`src/rtl/pipelined_control_unit_pkg.sv`:
```
// Shared encodings and the registered control bundle for the MIPS decode/control stage.
package mips_ctrl_pkg;

    localparam int ALU_FN_BITS = 6;

    localparam logic [5:0] OP_RTYPE  = 6'h00;
    localparam logic [5:0] OP_REGIMM = 6'h01;
    localparam logic [5:0] OP_J      = 6'h02;
    localparam logic [5:0] OP_JAL    = 6'h03;
    localparam logic [5:0] OP_BEQ    = 6'h04;
    localparam logic [5:0] OP_BNE    = 6'h05;
    localparam logic [5:0] OP_BLEZ   = 6'h06;
    localparam logic [5:0] OP_BGTZ   = 6'h07;
    localparam logic [5:0] OP_ADDI   = 6'h08;
    localparam logic [5:0] OP_ADDIU  = 6'h09;
    localparam logic [5:0] OP_SLTI   = 6'h0A;
    localparam logic [5:0] OP_SLTIU  = 6'h0B;
    localparam logic [5:0] OP_ANDI   = 6'h0C;
    localparam logic [5:0] OP_ORI    = 6'h0D;
    localparam logic [5:0] OP_XORI   = 6'h0E;
    localparam logic [5:0] OP_LUI    = 6'h0F;
    localparam logic [5:0] OP_LB     = 6'h20;
    localparam logic [5:0] OP_LH     = 6'h21;
    localparam logic [5:0] OP_LW     = 6'h23;
    localparam logic [5:0] OP_LBU    = 6'h24;
    localparam logic [5:0] OP_LHU    = 6'h25;
    localparam logic [5:0] OP_SB     = 6'h28;
    localparam logic [5:0] OP_SH     = 6'h29;
    localparam logic [5:0] OP_SW     = 6'h2B;

    localparam logic [5:0] FN_SLL   = 6'h00;
    localparam logic [5:0] FN_SRL   = 6'h02;
    localparam logic [5:0] FN_SRA   = 6'h03;
    localparam logic [5:0] FN_SLLV  = 6'h04;
    localparam logic [5:0] FN_SRLV  = 6'h06;
    localparam logic [5:0] FN_SRAV  = 6'h07;
    localparam logic [5:0] FN_JR    = 6'h08;
    localparam logic [5:0] FN_JALR  = 6'h09;
    localparam logic [5:0] FN_MFHI  = 6'h10;
    localparam logic [5:0] FN_MTHI  = 6'h11;
    localparam logic [5:0] FN_MFLO  = 6'h12;
    localparam logic [5:0] FN_MTLO  = 6'h13;
    localparam logic [5:0] FN_MULT  = 6'h18;
    localparam logic [5:0] FN_MULTU = 6'h19;
    localparam logic [5:0] FN_DIV   = 6'h1A;
    localparam logic [5:0] FN_DIVU  = 6'h1B;
    localparam logic [5:0] FN_ADD   = 6'h20;
    localparam logic [5:0] FN_ADDU  = 6'h21;
    localparam logic [5:0] FN_SUB   = 6'h22;
    localparam logic [5:0] FN_SUBU  = 6'h23;
    localparam logic [5:0] FN_AND   = 6'h24;
    localparam logic [5:0] FN_OR    = 6'h25;
    localparam logic [5:0] FN_XOR   = 6'h26;
    localparam logic [5:0] FN_NOR   = 6'h27;
    localparam logic [5:0] FN_SLT   = 6'h2A;
    localparam logic [5:0] FN_SLTU  = 6'h2B;
    localparam logic [5:0] ALU_LUI  = 6'h3F;

    typedef enum logic [2:0] {
        BC_EQ  = 3'd0,
        BC_NE  = 3'd1,
        BC_LEZ = 3'd2,
        BC_GTZ = 3'd3,
        BC_LTZ = 3'd4,
        BC_GEZ = 3'd5
    } branch_cond_e;

    typedef enum logic [1:0] {
        MEM_BYTE = 2'd0,
        MEM_HALF = 2'd1,
        MEM_WORD = 2'd2
    } mem_size_e;

    typedef struct packed {
        logic                   register_write;
        logic                   memory_to_register;
        logic                   memory_write;
        logic                   alu_src_b;
        logic                   register_destination;
        logic                   branch;
        branch_cond_e           branch_cond;
        logic                   jump;
        logic                   jump_register;
        logic                   link;
        logic                   hi_lo_register_write;
        logic [ALU_FN_BITS-1:0] alu_function;
        mem_size_e              mem_size;
        logic                   mem_signed;
        logic                   illegal_instruction;
    } ctrl_bundle_t;

    localparam ctrl_bundle_t CTRL_BUBBLE = '0;

endpackage

```
`src/rtl/pipelined_control_unit_if.sv`:
```
// Fetch/datapath-facing signals of the control stage; master drives instructions, slave decodes.
interface pipelined_control_unit_if #(
    parameter int ALU_FN_W = 6
);
    logic                instr_valid;
    logic [31:0]         instruction;
    logic                stall_in;
    logic                instr_ready;
    logic                ctrl_valid;
    logic                register_write;
    logic                memory_to_register;
    logic                memory_write;
    logic                ALU_src_B;
    logic                register_destination;
    logic                branch;
    logic [2:0]          branch_cond;
    logic                jump;
    logic                jump_register;
    logic                link;
    logic                hi_lo_register_write;
    logic [ALU_FN_W-1:0] ALU_function;
    logic [1:0]          mem_size;
    logic                mem_signed;
    logic                illegal_instruction;
    logic                hi_lo_busy;

    modport master (
        output instr_valid, instruction, stall_in,
        input  instr_ready, ctrl_valid, register_write, memory_to_register, memory_write,
               ALU_src_B, register_destination, branch, branch_cond, jump, jump_register,
               link, hi_lo_register_write, ALU_function, mem_size, mem_signed,
               illegal_instruction, hi_lo_busy
    );

    modport slave (
        input  instr_valid, instruction, stall_in,
        output instr_ready, ctrl_valid, register_write, memory_to_register, memory_write,
               ALU_src_B, register_destination, branch, branch_cond, jump, jump_register,
               link, hi_lo_register_write, ALU_function, mem_size, mem_signed,
               illegal_instruction, hi_lo_busy
    );
endinterface

```
`src/rtl/pipelined_control_unit_decoder.sv`:
```
// Combinational MIPS integer decoder: instruction word to control bundle plus HI/LO class flags.
module control_decoder
    import mips_ctrl_pkg::*;
(
    input  logic [31:0]  instruction_i,
    output ctrl_bundle_t ctrl_o,
    output logic         is_hilo_o,
    output logic         is_mult_o,
    output logic         is_div_o
);
    logic [5:0] op;
    logic [5:0] funct;
    logic [4:0] rt;
    logic       unused_fields;

    assign op            = instruction_i[31:26];
    assign funct         = instruction_i[5:0];
    assign rt            = instruction_i[20:16];
    assign unused_fields = ^{instruction_i[25:21], instruction_i[15:6]};

    always_comb begin
        ctrl_o    = CTRL_BUBBLE;
        is_hilo_o = 1'b0;
        is_mult_o = 1'b0;
        is_div_o  = 1'b0;
        case (op)
            OP_RTYPE: begin
                if (funct inside {FN_SLL, FN_SRL, FN_SRA, FN_SLLV, FN_SRLV, FN_SRAV, FN_JR,
                                  FN_JALR, FN_MFHI, FN_MTHI, FN_MFLO, FN_MTLO, FN_MULT,
                                  FN_MULTU, FN_DIV, FN_DIVU, FN_ADD, FN_ADDU, FN_SUB,
                                  FN_SUBU, FN_AND, FN_OR, FN_XOR, FN_NOR, FN_SLT, FN_SLTU}) begin
                    ctrl_o.register_write       = 1'b1;
                    ctrl_o.register_destination = 1'b1;
                    ctrl_o.alu_function         = funct;
                    case (funct)
                        FN_JR: begin
                            ctrl_o.register_write = 1'b0;
                            ctrl_o.jump_register  = 1'b1;
                        end
                        FN_JALR: begin
                            ctrl_o.jump_register = 1'b1;
                            ctrl_o.link          = 1'b1;
                        end
                        FN_MTHI, FN_MTLO, FN_MULT, FN_MULTU, FN_DIV, FN_DIVU: begin
                            ctrl_o.register_write       = 1'b0;
                            ctrl_o.hi_lo_register_write = 1'b1;
                        end
                        default: ;
                    endcase
                    is_hilo_o = funct inside {FN_MFHI, FN_MTHI, FN_MFLO, FN_MTLO,
                                              FN_MULT, FN_MULTU, FN_DIV, FN_DIVU};
                    is_mult_o = funct inside {FN_MULT, FN_MULTU};
                    is_div_o  = funct inside {FN_DIV, FN_DIVU};
                end else begin
                    ctrl_o.illegal_instruction = 1'b1;
                end
            end
            OP_REGIMM: begin
                // rt[0] picks GEZ over LTZ; the 0x10/0x11 variants also link.
                ctrl_o.branch         = 1'b1;
                ctrl_o.branch_cond    = rt[0] ? BC_GEZ : BC_LTZ;
                ctrl_o.link           = rt inside {5'h10, 5'h11};
                ctrl_o.register_write = rt inside {5'h10, 5'h11};
            end
            OP_J: ctrl_o.jump = 1'b1;
            OP_JAL: begin
                ctrl_o.jump           = 1'b1;
                ctrl_o.link           = 1'b1;
                ctrl_o.register_write = 1'b1;
            end
            OP_BEQ:  begin ctrl_o.branch = 1'b1; ctrl_o.branch_cond = BC_EQ;  end
            OP_BNE:  begin ctrl_o.branch = 1'b1; ctrl_o.branch_cond = BC_NE;  end
            OP_BLEZ: begin ctrl_o.branch = 1'b1; ctrl_o.branch_cond = BC_LEZ; end
            OP_BGTZ: begin ctrl_o.branch = 1'b1; ctrl_o.branch_cond = BC_GTZ; end
            OP_ADDI, OP_ADDIU, OP_SLTI, OP_SLTIU, OP_ANDI, OP_ORI, OP_XORI, OP_LUI: begin
                ctrl_o.register_write = 1'b1;
                ctrl_o.alu_src_b      = 1'b1;
                case (op)
                    OP_ADDI:  ctrl_o.alu_function = FN_ADD;
                    OP_ADDIU: ctrl_o.alu_function = FN_ADDU;
                    OP_SLTI:  ctrl_o.alu_function = FN_SLT;
                    OP_SLTIU: ctrl_o.alu_function = FN_SLTU;
                    OP_ANDI:  ctrl_o.alu_function = FN_AND;
                    OP_ORI:   ctrl_o.alu_function = FN_OR;
                    OP_XORI:  ctrl_o.alu_function = FN_XOR;
                    default:  ctrl_o.alu_function = ALU_LUI;
                endcase
            end
            OP_LB, OP_LH, OP_LW, OP_LBU, OP_LHU: begin
                ctrl_o.register_write     = 1'b1;
                ctrl_o.memory_to_register = 1'b1;
                ctrl_o.alu_src_b          = 1'b1;
                ctrl_o.alu_function       = FN_ADDU;
                ctrl_o.mem_signed         = op inside {OP_LB, OP_LH};
                case (op)
                    OP_LB, OP_LBU: ctrl_o.mem_size = MEM_BYTE;
                    OP_LH, OP_LHU: ctrl_o.mem_size = MEM_HALF;
                    default:       ctrl_o.mem_size = MEM_WORD;
                endcase
            end
            OP_SB, OP_SH, OP_SW: begin
                ctrl_o.memory_write = 1'b1;
                ctrl_o.alu_src_b    = 1'b1;
                ctrl_o.alu_function = FN_ADDU;
                case (op)
                    OP_SB:   ctrl_o.mem_size = MEM_BYTE;
                    OP_SH:   ctrl_o.mem_size = MEM_HALF;
                    default: ctrl_o.mem_size = MEM_WORD;
                endcase
            end
            default: ctrl_o.illegal_instruction = 1'b1;
        endcase
    end

endmodule

```
`src/rtl/pipelined_control_unit.sv`:
```
// Decode/control stage: fetch handshake, registered control bundle and HI/LO busy scoreboard.
module pipelined_control_unit
    import mips_ctrl_pkg::*;
#(
    parameter int MULT_CYCLES = 4,
    parameter int DIV_CYCLES  = 32,
    parameter int ALU_FN_W    = 6
) (
    input logic                     clk,
    input logic                     reset,
    pipelined_control_unit_if.slave bus
);
    localparam int CNT_MAX = (MULT_CYCLES > DIV_CYCLES) ? MULT_CYCLES : DIV_CYCLES;
    localparam int CNT_W   = $clog2(CNT_MAX + 1);

    ctrl_bundle_t dec_ctrl;
    logic         dec_is_hilo;
    logic         dec_is_mult;
    logic         dec_is_div;

    ctrl_bundle_t ctrl_q, ctrl_d;
    logic         valid_q, valid_d;
    logic [CNT_W-1:0] cnt_q, cnt_d;
    logic         busy_q;

    logic hazard;
    logic ready;
    logic accept;

    control_decoder u_decoder (
        .instruction_i (bus.instruction),
        .ctrl_o        (dec_ctrl),
        .is_hilo_o     (dec_is_hilo),
        .is_mult_o     (dec_is_mult),
        .is_div_o      (dec_is_div)
    );

    // HI/LO users wait until the counter reaches zero, including the cycle it reads 1.
    assign hazard = (cnt_q != '0) && dec_is_hilo;
    assign ready  = !bus.stall_in && !hazard;
    assign accept = bus.instr_valid && ready;

    always_comb begin
        // NOTE: every combinational output gets a default first so no latch is inferred.
        ctrl_d  = ctrl_q;
        valid_d = valid_q;
        cnt_d   = cnt_q;
        if (!bus.stall_in) begin
            ctrl_d  = accept ? dec_ctrl : CTRL_BUBBLE;
            valid_d = accept;
        end
        if (accept && dec_is_mult) begin
            cnt_d = CNT_W'(MULT_CYCLES);
        end else if (accept && dec_is_div) begin
            cnt_d = CNT_W'(DIV_CYCLES);
        end else if (cnt_q != '0) begin
            cnt_d = cnt_q - CNT_W'(1);
        end
    end

    // NOTE: state registers use non-blocking assignments so all flops update together.
    always_ff @(posedge clk) begin
        if (reset) begin
            ctrl_q  <= CTRL_BUBBLE;
            valid_q <= 1'b0;
            cnt_q   <= '0;
            busy_q  <= 1'b0;
        end else begin
            ctrl_q  <= ctrl_d;
            valid_q <= valid_d;
            cnt_q   <= cnt_d;
            busy_q  <= (cnt_d != '0);
        end
    end

    assign bus.instr_ready          = ready;
    assign bus.ctrl_valid           = valid_q;
    assign bus.register_write       = ctrl_q.register_write;
    assign bus.memory_to_register   = ctrl_q.memory_to_register;
    assign bus.memory_write         = ctrl_q.memory_write;
    assign bus.ALU_src_B            = ctrl_q.alu_src_b;
    assign bus.register_destination = ctrl_q.register_destination;
    assign bus.branch               = ctrl_q.branch;
    assign bus.branch_cond          = ctrl_q.branch_cond;
    assign bus.jump                 = ctrl_q.jump;
    assign bus.jump_register        = ctrl_q.jump_register;
    assign bus.link                 = ctrl_q.link;
    assign bus.hi_lo_register_write = ctrl_q.hi_lo_register_write;
    assign bus.ALU_function         = ALU_FN_W'(ctrl_q.alu_function);
    assign bus.mem_size             = ctrl_q.mem_size;
    assign bus.mem_signed           = ctrl_q.mem_signed;
    assign bus.illegal_instruction  = ctrl_q.illegal_instruction;
    assign bus.hi_lo_busy           = busy_q;

endmodule

```
`src/flat_wrapper.sv`:
```
// flat-port wrapper written by rule: the top's interface ports become plain ports
module pipelined_control_unit_flat import mips_ctrl_pkg::*;
#(
    parameter int MULT_CYCLES = 4,
    parameter int DIV_CYCLES  = 32,
    parameter int ALU_FN_W    = 6
)
  (clk, reset, bus_instr_valid, bus_instruction, bus_stall_in, bus_instr_ready, bus_ctrl_valid, bus_register_write, bus_memory_to_register, bus_memory_write, bus_ALU_src_B, bus_register_destination, bus_branch, bus_branch_cond, bus_jump, bus_jump_register, bus_link, bus_hi_lo_register_write, bus_ALU_function, bus_mem_size, bus_mem_signed, bus_illegal_instruction, bus_hi_lo_busy);
  pipelined_control_unit_if #(.ALU_FN_W(ALU_FN_W)) bus_i ();
  input logic clk;
  input logic reset;
  input wire logic [$bits(bus_i.instr_valid)-1:0] bus_instr_valid;
  input wire logic [$bits(bus_i.instruction)-1:0] bus_instruction;
  input wire logic [$bits(bus_i.stall_in)-1:0] bus_stall_in;
  output wire logic [$bits(bus_i.instr_ready)-1:0] bus_instr_ready;
  output wire logic [$bits(bus_i.ctrl_valid)-1:0] bus_ctrl_valid;
  output wire logic [$bits(bus_i.register_write)-1:0] bus_register_write;
  output wire logic [$bits(bus_i.memory_to_register)-1:0] bus_memory_to_register;
  output wire logic [$bits(bus_i.memory_write)-1:0] bus_memory_write;
  output wire logic [$bits(bus_i.ALU_src_B)-1:0] bus_ALU_src_B;
  output wire logic [$bits(bus_i.register_destination)-1:0] bus_register_destination;
  output wire logic [$bits(bus_i.branch)-1:0] bus_branch;
  output wire logic [$bits(bus_i.branch_cond)-1:0] bus_branch_cond;
  output wire logic [$bits(bus_i.jump)-1:0] bus_jump;
  output wire logic [$bits(bus_i.jump_register)-1:0] bus_jump_register;
  output wire logic [$bits(bus_i.link)-1:0] bus_link;
  output wire logic [$bits(bus_i.hi_lo_register_write)-1:0] bus_hi_lo_register_write;
  output wire logic [$bits(bus_i.ALU_function)-1:0] bus_ALU_function;
  output wire logic [$bits(bus_i.mem_size)-1:0] bus_mem_size;
  output wire logic [$bits(bus_i.mem_signed)-1:0] bus_mem_signed;
  output wire logic [$bits(bus_i.illegal_instruction)-1:0] bus_illegal_instruction;
  output wire logic [$bits(bus_i.hi_lo_busy)-1:0] bus_hi_lo_busy;
  assign bus_i.instr_valid = bus_instr_valid;
  assign bus_i.instruction = bus_instruction;
  assign bus_i.stall_in = bus_stall_in;
  assign bus_instr_ready = bus_i.instr_ready;
  assign bus_ctrl_valid = bus_i.ctrl_valid;
  assign bus_register_write = bus_i.register_write;
  assign bus_memory_to_register = bus_i.memory_to_register;
  assign bus_memory_write = bus_i.memory_write;
  assign bus_ALU_src_B = bus_i.ALU_src_B;
  assign bus_register_destination = bus_i.register_destination;
  assign bus_branch = bus_i.branch;
  assign bus_branch_cond = bus_i.branch_cond;
  assign bus_jump = bus_i.jump;
  assign bus_jump_register = bus_i.jump_register;
  assign bus_link = bus_i.link;
  assign bus_hi_lo_register_write = bus_i.hi_lo_register_write;
  assign bus_ALU_function = bus_i.ALU_function;
  assign bus_mem_size = bus_i.mem_size;
  assign bus_mem_signed = bus_i.mem_signed;
  assign bus_illegal_instruction = bus_i.illegal_instruction;
  assign bus_hi_lo_busy = bus_i.hi_lo_busy;
  pipelined_control_unit #(.MULT_CYCLES(MULT_CYCLES), .DIV_CYCLES(DIV_CYCLES), .ALU_FN_W(ALU_FN_W)) u_core (.clk(clk), .reset(reset), .bus(bus_i));
endmodule
```
`config.mk`:
```
export PLATFORM = ihp-sg13g2
export DESIGN_NAME = pipelined_control_unit_flat
export DESIGN_NICKNAME = d
export VERILOG_FILES = /design/src/rtl/pipelined_control_unit_pkg.sv /design/src/rtl/pipelined_control_unit_if.sv /design/src/rtl/pipelined_control_unit_decoder.sv /design/src/rtl/pipelined_control_unit.sv /design/src/flat_wrapper.sv
export SDC_FILE = /design/constraint.sdc
export NUM_CORES = 1
export LEC_CHECK = 0
export ABC_CLOCK_PERIOD_IN_PS = 3750
export BUFFER_PORTS_ARGS = -buffer_cell sg13g2_buf_4
export CAP_MARGIN = 40
export CORE_UTILIZATION = 38
export CTS_CLUSTER_DIAMETER = 60
export DETAILED_ROUTE_END_ITERATION = 8
export HOLD_SLACK_MARGIN = 0.02
export PLACE_DENSITY = 0.69
export SYNTH_ARGS = -nofsm -noshare
export SYNTH_HDL_FRONTEND = slang
export SYNTH_SLANG_ARGS = --single-unit
```
`constraint.sdc`:
```
create_clock -name clk -period 3.75 [get_ports clk]
set_input_delay 0.75 -clock clk [delete_from_list [all_inputs] [get_ports clk]]
set_output_delay 0.75 -clock clk [all_outputs]
set_load 0.02 [all_outputs]
```
==> results.md, run 1 <==
- Critical-path maximum fanout: 8
- GRT Total Usage: 6.32%
- Pin count of the biggest net entering global routing: 9
- Filler Cells Inserted: 525
- CP cell instances: buf_4, nor3_2, nand4_1, nor2_1, nor2_1, buf_4
- Fin Hold WS: 290 ps
- Die Ht: 128 um
- Area delta synth->final: 30.5%
- Post-synth design cell area: approximately 3300 sq um
- Hold WC Path Type: reg -> reg
- Final clock skew: 6.94 ps
- Max VDD drop: ~1.5 mV
- Initial antenna violation count: 0
- Slew at the pin closest to its max-slew limit: 405 ps
- Register area share after synthesis: 46.2%
- Main synth FF type: dfrbpq_1
- Port Buf Inserts: between 40 and 50
- Status: completed
- Post-CTS Setup Inserts: 0
- Final hold viol count: 0
- Post-cts sizing count: 0
- Max-fanout violation count: 0
- Die footprint: 16400 sq um
- Power per standard cell area: 196 nW/um^2
- Critical-path top delay cell: nand4_1
- CTS Buffer Depth: 2
- Share of cells above drive strength 1: 19.5%
- # setup viols final: 0
- Iteration-0 DRC Markers: 96
- GRT overflow: 0
- Max Cap Violations: 0
- Yosys cell types: 32
- Tap Count: 0
- First-pass GRT wire length: 11300 um
- Post-Syn Instances: 227
- Crit path DAT: between 1500 and 2000 ps
- Mean Syn Cell Area: 14.5 sq um
- Via count: 1783
- Clock root buffer: buf_4
- Ant. Diodes: 0
- Rows: 24
- Core area: roughly 8400 sq um
- Num CTS Buffers: 9
- Min cycle time layout: 2270 ps
- Vias per cell: 5.70
- Fin. max-slew vios: 0
- DR pass1 iterations: 4
- Total power: around 840 uW
- GPL Wtd Cong: 0.504
- Initial core utilization: approximately two fifths
- Startpoint Class: input port
- Period utilization: a little over 60%
- Setup TNS Final: 0 ps
- Area post-placement: around 4200 sq um
- Clock transition at path regs: around 40 ps
- Rel. slew slack: 83.9%
- Leakage: 0.273 uW
- Fin area: around 4300 sq um
- Clock sinks: 31
- FF+latch count, synth: 31
- Die W: 128 um
- Crit Path Category: in -> out
- DRC: 0
- Drt total wl: ~7000 um
- Yosys warns: 1
- Fin nets: 350
- Number of global-route vias before repair: 1892
- Reg2reg setup slack: between 2000 and 2500 ps
- Worst skew pair latency: 230 ps
- RSZ-0062 raised after global routing: no
- Placed insts: 303
- Worst Setup End Kind: output port
- Hpwl dp: 5640 um
- Detail Route Antenna Nets: 0
- Achievable clock frequency: 441 MHz
- # H-tree levels: 3
- CTS tree: done
- Num ports: 62
- Wirelength per Cell: 22.2 um
- Fin cells: 313
- Required time of the critical path: 3000 ps
- Worst path max stage delay: 260 ps
- Hold_buf cts: 0
[sequential cells by signal (all words and copies together) (netlist names), 2 cells and up]
name                     count
u_core.bus.ALU_function      6
u_core.cnt_q                 6
u_core.bus.mem_size          2
u_core.bus.branch_cond       3
[path summary, 6_finish.rpt]
path                              from                        end  cells after the start
max                bus_instruction[28]            bus_instr_ready                      6
min          u_core.bus.branch_cond[2]  u_core.bus.branch_cond[2]                      2
max reg2reg            u_core.cnt_q[0]  u_core.bus.branch_cond[1]                      5
min reg2reg  u_core.bus.branch_cond[2]  u_core.bus.branch_cond[2]                      2
[per-stage QoR]
| stage | setup slack [ps] | util, % |
|---|---|---|
| floorplan | 1720 | - |
| global placement | 1510 | 49.4 |
| detailed placement | 1490 | 49.4 |
| CTS | 1480 | 51.0 |
| global route | 1390 | 51.0 |
| finish | 1480 | 51.0 |
[Yosys cell counts (all sizes together) (2+ instances only)]
cell type / count / area, sq um
o21ai: 21 / 191
a22oi: 6 / 65.1
nand4: 5 / 54.4
nand3b: 2 / 25.4
a221oi: 5 / 72.6
nand2b: 7 / 68.9
buf: 12 / 105
a21o: 3 / 38.1
nor3: 16 / 160
nand3: 5 / 45.4
nor4: 6 / 65.3
inv: 13 / 70.8
nand2: 27 / 196
and2: 3 / 27.2
a21oi: 21 / 196
nor2: 28 / 210
or3: 2 / 25.4
dfrbpq: 31 / 1520
nor2b: 7 / 63.5
[logic make-up after synthesis]
logic type,share of synthesized area (%)
AOI/OAI and AO/OA,17.1
xor gates and xnor gates,0.884
other,0.221
and+or+nand+nor,30.2
buffers and inverters,5.36
DFF,46.2
[worst max-delay path, delay by kind of cell]
kind | cells | cell delay (ps)
buffers and inverters | 2 | 170
and+or+nand+nor | 4 | 600
[routing by layer]
layer	share of wire, %	vias to the layer above	wire length [um]	track usage (%)
Metal5	0	-	0	0
Metal4	2.4	0	170	0.146
Metal3	46	37	3190	9.96
Metal2	52	785	3600	15.9
Metal1	-	961	-	-
[cell usage in the layout (no fill, tap or decap)]
cell      netlist  layout
or2_1           1       1
and4_1          1       1
nor2b_1         7       7
xor2_1          1       1
nand4_1         5       5
nand3b_1        2       2
or3_1           2       2
a21oi_2         1       1
nor4_1          6       6
buf_1          10      12
nor2_2          2       2
a21o_1          3       3
buf_4           0      55
xnor2_1         1       1
or4_1           1       1
tiehi           1      31
nor3_2          2       2
inv_1          13      14
a22oi_1         6       6
nor2_1         26      26
nor3_1         14      14
a21oi_1        20      20
nand2b_2        1       1
dfrbpq_1       31      31
o21ai_1        21      21
nand3_1         5       5
and3_1          1       1
and2_1          3       3
nand2_1        27      27
nand2b_1        6       6
a221oi_1        5       5
[cell type report]
cell class	instances	area [sq um]	area share (%)
multi-input cells	170	1580	36.9
flip-flops and latches	31	1520	35.4
clock inverters	1	5.44	0.127
tie cells	31	225	5.25
repair buffers	58	755	17.6
inverters	13	70.8	1.65
clock buffers	9	131	3.05
[power breakdown]
part           switching [uW]  internal, uW  total [uW]
Sequential               18.3           489         508
Clock                    81.4          88.4         170
Combinational            92.3          70.6         163
Power figures use the tool's default switching activity.
==> run 2: changes to the inputs <==
--- a/config.mk
+++ b/config.mk
@@ -5,14 +5,15 @@
 export SDC_FILE = /design/constraint.sdc
 export NUM_CORES = 1
 export LEC_CHECK = 0
-export ABC_CLOCK_PERIOD_IN_PS = 3750
+export ABC_AREA = 1
+export ABC_CLOCK_PERIOD_IN_PS = 2040
 export BUFFER_PORTS_ARGS = -buffer_cell sg13g2_buf_4
 export CAP_MARGIN = 40
 export CORE_UTILIZATION = 38
 export CTS_CLUSTER_DIAMETER = 60
 export DETAILED_ROUTE_END_ITERATION = 8
 export HOLD_SLACK_MARGIN = 0.02
-export PLACE_DENSITY = 0.69
+export PLACE_DENSITY = 0.72
 export SYNTH_ARGS = -nofsm -noshare
 export SYNTH_HDL_FRONTEND = slang
 export SYNTH_SLANG_ARGS = --single-unit
==> constraint.sdc (replaced) <==
create_clock -name clk -period 2.04 [get_ports clk]
set_input_delay 0.408 -clock clk [delete_from_list [all_inputs] [get_ports clk]]
set_output_delay 0.408 -clock clk [all_outputs]
set_load 0.02 [all_outputs]
==> results.md, run 2 <==
- Rows: 24 (unchanged)
- Crit path DAT: 1200 ps (-320 ps)
- R2r worst-path depth: 8 (+3)
- Area delta synth->final: 31.6%
- Final clock skew: 6.43 ps (-0.506 ps)
- Final hold viol count: 0 (unchanged)
- Max-fanout violation count: 0 (unchanged)
- R2R Path End: u_core.bus.ALU_function[1]
- Most common cell after layout, fill and taps aside: buf_4
- Max VDD drop: 5.15 mV (+250%)
- CP cell instances: buf_4, nor2_2, nand2_1, nor2_1, nand2b_1, nor2_2, nor2_1, buf_4
- RSZ-0062 raised after global routing: no
- Number of global-route vias before repair: 1789 (-5.4%)
- Share of cells above drive strength 1: 19.5% (+0.023 points)
- Die Ht: 127 um (-0.61%)
- Iteration-0 DRC Markers: 83 (-14%)
- Hold endpoint: u_core.bus.branch_cond[1]
- Hpwl dp: 5610 um (-0.47%)
- Filler Cells Inserted: 504 (-4.0%)
- GRT Total Usage: 6.27% (-0.051 points)
- # setup viols final: 0 (unchanged)
- Slew at the pin closest to its max-slew limit: 249 ps (-156 ps)
- DRC: 0 (unchanged)
- CTS tree: done
- Vias per cell: 5.20 (-8.6%)
- Leakage: 0.271 uW (-0.50%)
- Final setup margin: 435 ps (-1050 ps)
- Ant. Diodes: 0 (unchanged)
- Status: completed
- Critical path buffers and inverters: 2 (unchanged)
- Fin nets: 365 (+4.3%)
- Mean Syn Cell Area: 13.5 sq um (-6.6%)
- Hold_buf cts: 0 (unchanged)
- Achievable clock frequency: between 600 and 700 MHz
- Worst r2r src: u_core.cnt_q[0]
- Yosys cell types: 21 (-34%)
- Crit Path Category: in -> out
- Delay-heaviest family, CP: simple AND/OR/NAND/NOR gates
- Required time of the critical path: 1630 ps (-1370 ps)
- Clock sinks: 31 (unchanged)
- Die footprint: 16200 sq um (-1.2%)
- Setup TNS Final: 0 ps (unchanged)
- Area contributors post-synth: dfrbpq_1 (47%), nand2_1 (11%), a21oi_1 (8.4%), nor2_1 (7.0%), inv_1 (5.2%)
- Initial antenna violation count: 0 (unchanged)
- Startpoint Class: input port
- Reg2reg setup slack: 550 ps (-1930 ps)
- Power per standard cell area: 353 nW/um^2 (+80%)
- Core area: 8320 sq um (-1.0%)
- Tap Count: 0 (unchanged)
- Wirelength per Cell: 20.8 um (-6.4%)
- Post-CTS Setup Inserts: 0 (unchanged)
- Die W: 127 um (-0.61%)
- Register area share after synthesis: 47.0% (+0.78 points)
- Fin. max-slew vios: 0 (unchanged)
- GPL Wtd Cong: 0.507 (+0.58%)
- Hold Crit Start: u_core.bus.branch_cond[1]
- Min cycle time layout: 1610 ps
- Clock transition at path regs: 40 ps (about the same)
- Initial core utilization: 38.9% (-0.25 points)
- Detail Route Antenna Nets: 0 (unchanged)
- Worst hold stages: 2 (unchanged)
- Post-synth top cells: nand2_1 (48), dfrbpq_1 (31), inv_1 (31), nor2_1 (31), a21oi_1 (30)
- Worst skew pair latency: 230 ps (about the same)
- Period utilization: roughly four fifths
- Post-Syn Instances: 239 (+5.3%)
- Setup WS pre-CTS: 399 ps (-1090 ps)
- Clock root buffer: buf_4
- Max Cap Violations: 0 (unchanged)
- DR pass1 iterations: 4 (unchanged)
- Placed insts: 318 (+5.0%)
- Critical-path maximum fanout: 7 (-1)
- Worst Setup End Kind: output port
- Pin count of the biggest net entering global routing: 9 (unchanged)
- Worst path max stage delay: 150 ps (-110 ps)
- Most frequent cells in the layout: buf_4 (55), nand2_1 (48), inv_1 (32)
- Rel. slew slack: 90.1% (+6.2 points)
- Port Buf Inserts: 46 (unchanged)
- # H-tree levels: 3 (unchanged)
- Top-count cell post-synth: nand2_1
- Fin cells: 328 (+4.8%)
- GRT overflow: 0 (unchanged)
- First-pass GRT wire length: 10800 um (-4.4%)
- Post-synth design cell area: 3230 sq um (-1.7%)
- Main synth FF type: dfrbpq_1
- Hold WC Path Type: reg -> reg
- Drt total wl: 6830 um (-1.9%)
- Post-cts sizing count: 0 (unchanged)
- Via count: 1707 (-4.3%)
- Yosys warns: 1 (unchanged)
- Num CTS Buffers: 9 (unchanged)
- CTS Buffer Depth: 2 (unchanged)
- Critical-path top delay cell: nand2b_1
- FF+latch count, synth: 31 (unchanged)
- Num ports: 62 (unchanged)
- Post-synth top area share: 47.0% (+0.78 points)
- Cell taking the most area after synthesis: dfrbpq_1
-- run 2: power by group --
group          switching, uW  internal (uW)  total (uW)
registers               22.8            892         915
logic                    163            114         277
clock network            147            162         310
total                    333           1170        1500
-- run 2: final cells by class --
| class | instances | area (sq um) | share of cell area (%) |
|---|---|---|---|
| clock buffers | 9 | 131 | 3.07 |
| flip-flops and latches | 31 | 1520 | 35.7 |
| clock inverters | 1 | 5.44 | 0.128 |
| multi-input cells | 168 | 1460 | 34.2 |
| tie cells | 31 | 225 | 5.29 |
| repair buffers | 57 | 748 | 17.6 |
| inverters | 31 | 169 | 3.97 |
-- run 2: layer usage --
metal | GRT usage, % | wire (um)
Metal3 | 10.3 | 3200
Metal4 | 0 | 164
Metal5 | 0 | 0
Metal2 | 15.4 | 3460
-- run 2: worst max path at each step --
stage                        startpoint                          to  cells past startpoint
floorplan           bus_instruction[29]             bus_instr_ready                      6
global placement    bus_instruction[27]  u_core.bus.ALU_function[1]                     12
detailed placement  bus_instruction[27]  u_core.bus.ALU_function[1]                     12
CTS                 bus_instruction[29]             bus_instr_ready                      8
global route            u_core.cnt_q[0]  u_core.bus.ALU_function[1]                      8
finish              bus_instruction[29]             bus_instr_ready                      8
-- run 2: cell families (layout without fill, tap and decap cells) --
kind of cell	count (synthesis)	in the layout	synth area share, %
AND/OR/NAND/NOR	123	123	31.8
AO/OA/AOI/OAI	44	44	12.7
buffers and inverters	39	98	7.75
flip-flops	31	31	47.0
other	1	31	0.225
XOR/XNOR	1	1	0.449
-- run 2: worst min-delay path, delay by kind of cell (launching register included) --
family          cells  cell delay [ps]
compound gates      1               60
flops               1              180
simple gates        1               40
-- run 2: through the flow --
stage          instance area [sq um]  hold slack (ps)  total power, uW  utilization [%]
3_3_place_gp                    4120              298             1190             49.5
3_5_place_dp                    4120              299             1200             49.5
6_report                        4250              307             1500             51.1
5_1_grt                         4250              303             1590             51.1
4_1_cts                         4250              311             1520             51.1
2_1_floorplan                   3450              339             1100                -
==> run 3: changes to the inputs <==
--- a/config.mk
+++ b/config.mk
@@ -6,14 +6,14 @@
 export NUM_CORES = 1
 export LEC_CHECK = 0
 export ABC_AREA = 1
-export ABC_CLOCK_PERIOD_IN_PS = 2040
+export ABC_CLOCK_PERIOD_IN_PS = 1610
 export BUFFER_PORTS_ARGS = -buffer_cell sg13g2_buf_4
 export CAP_MARGIN = 40
 export CORE_UTILIZATION = 38
 export CTS_CLUSTER_DIAMETER = 60
 export DETAILED_ROUTE_END_ITERATION = 8
 export HOLD_SLACK_MARGIN = 0.02
-export PLACE_DENSITY = 0.72
+export PLACE_DENSITY = 0.69
 export SYNTH_ARGS = -nofsm -noshare
 export SYNTH_HDL_FRONTEND = slang
 export SYNTH_SLANG_ARGS = --single-unit
==> constraint.sdc (replaced) <==
create_clock -name clk -period 1.61 [get_ports clk]
set_input_delay 0.322 -clock clk [delete_from_list [all_inputs] [get_ports clk]]
set_output_delay 0.322 -clock clk [all_outputs]
set_load 0.02 [all_outputs]
==> results.md, run 3 (synthesized netlist as in run 2, its figures left out) <==
- Metal2 wire length: 3530 um (+2.0%)
- Die Ht: 127 um (unchanged)
- Ant. Diodes: 0 (unchanged)
- CTS tree: done
- Max Cap Violations: 0 (unchanged)
- Max-fanout violation count: 0 (unchanged)
- Rel. slew slack: 90.1% (about the same)
- Critical-path top delay cell: nand2b_1
- Clock transition at path regs: 40 ps (about the same)
- Iteration-0 DRC Markers: 109 (+31%)
- Post-cts sizing count: 0 (unchanged)
- Final hold viol count: 0 (unchanged)
- CP cell instances: buf_4, nor2_2, nand2_1, nor2_1, nand2b_1, nor2_2, nor2_1, buf_4
- Power per standard cell area: 447 nW/um^2 (+27%)
- Slew at the pin closest to its max-slew limit: 249 ps (-0.111 ps)
- GRT overflow: 0 (unchanged)
- CTS Buffer Depth: 2 (unchanged)
- Crit Path Category: in -> out
- Most frequent cells in the layout: buf_4 (55), nand2_1 (48), inv_1 (32)
- Initial antenna violation count: 0 (unchanged)
- Leakage: 0.266 uW (-1.9%)
- Hpwl dp: 5620 um (+0.12%)
- Worst skew pair latency: 230 ps (about the same)
- Area delta synth->final: 32.3%
- Period utilization: 87.0%
- Delay-heaviest family, CP: simple AND/OR/NAND/NOR gates
- Critical-path maximum fanout: 7 (unchanged)
- Post-CTS Setup Inserts: 0 (unchanged)
- Placed insts: 321 (+0.94%)
- Number of global-route vias before repair: 1861 (+4.0%)
- Hold_buf cts: 0 (unchanged)
- Clock root buffer: buf_4
- Required time of the critical path: 1290 ps (-340 ps)
- Min cycle time layout: between 1000 and 1500 ps
- Rows: 24 (unchanged)
- Reg2reg setup slack: 280 ps (-270 ps)
- Startpoint Class: input port
- Critical path buffers and inverters: 2 (unchanged)
- Setup TNS Final: 0 ps (unchanged)
- Num ports: 62 (unchanged)
- Worst path max stage delay: 140 ps (about the same)
- Achievable clock frequency: slightly above 700 MHz
- Fin nets: 368 (+0.82%)
- Pin count of the biggest net entering global routing: 9 (unchanged)
- Die W: 127 um (unchanged)
- DR pass1 iterations: 4 (unchanged)
- Wirelength per Cell: 20.3 um (-2.4%)
- Die footprint: 16200 sq um (unchanged)
- Share of cells above drive strength 1: 19.9% (+0.43 points)
- Metal4 wire length: 88 um (-46%)
- Detail Route Antenna Nets: 0 (unchanged)
- RSZ-0062 raised after global routing: no
- Fin. max-slew vios: 0 (unchanged)
- Clock sinks: 31 (unchanged)
- Via count: 1697 (-0.59%)
- Core area: 8320 sq um (unchanged)
- Num CTS Buffers: 9 (unchanged)
- Routed wl Metal3: 3110 um (-2.9%)
- First-pass GRT wire length: 10900 um (+0.87%)
- Hold WC Path Type: in -> reg
- GRT Total Usage: 6.32% (+0.051 points)
- Final clock skew: 4.90 ps (-1.53 ps)
- Tap Count: 0 (unchanged)
- GPL Wtd Cong: 0.499 (-1.6%)
- Max VDD drop: 4.20 mV (-18%)
- # H-tree levels: 3 (unchanged)
- Worst Setup End Kind: output port
- Initial core utilization: 38.9% (unchanged)
- # setup viols final: 0 (unchanged)
- DRC: 0 (unchanged)
- Drt total wl: 6730 um (-1.5%)
- Fin cells: 331 (+0.91%)
- Port Buf Inserts: 46 (unchanged)
- Status: completed
- Most common cell after layout, fill and taps aside: buf_4
- Vias per cell: 5.13 (-1.5%)
- Crit path DAT: 1080 ps (-120 ps)
## run 3: cell count changes in the layout (fill, tap and decap cells not counted), sizes merged
cell / previous run / this run
buf: 66 / 69
## run 3: routing by layer
layer	part of all wire [%]	vias up	GRT usage (%)
Metal1	-	955	-
Metal2	52	721	15.5
Metal3	46	21	10.4
Metal4	1.3	0	0
Metal5	0	-	0
## run 3: area by class of cell
cell class | instances | area [sq um]
Fill cell | 532 | 4040
Sequential cell | 31 | 1520
Multi-Input combinational cell | 168 | 1460
Timing Repair Buffer | 60 | 773
Tie cell | 31 | 225
Inverter | 31 | 169
Clock buffer | 9 | 131
Clock inverter | 1 | 5.44
## run 3: where the power goes
group,internal (uW),total [uW],switching [uW]
Combinational,157,361,204
Sequential,1130,1160,28.0
Clock,206,394,188
## run 3: path summary, 6_finish.rpt
check                                    endpoint                       startpoint  cells past startpoint
setup / recovery                  bus_instr_ready              bus_instruction[29]                      8
hold reg to reg   u_core.bus.register_destination  u_core.bus.register_destination                      2
setup reg to reg       u_core.bus.ALU_function[1]                  u_core.cnt_q[0]                      8
hold / removal                    u_core.cnt_q[4]                            reset                      2
## run 3: stage by stage
step | cell area, sq um | setup WS [ps] | util, % | total power [uW] | hold WS (ps)
final | 4280 | 209 | 51.4 | 1910 | 240
after global routing | 4280 | 127 | 51.4 | 2030 | 214
after CTS | 4280 | 210 | 51.4 | 1930 | 233
after detailed placement | 4140 | 149 | 49.8 | 1530 | 302
after global placement | 4140 | 161 | 49.8 | 1520 | 295
after floorplan | 3450 | 420 | - | 1400 | 339
## run 3: worst register-to-register path, delay by kind of cell (launching register included)
family,cells,stage delay (ps)
compound gates,1,90
simple gates,6,740
buf+inv,1,170
flops,1,220
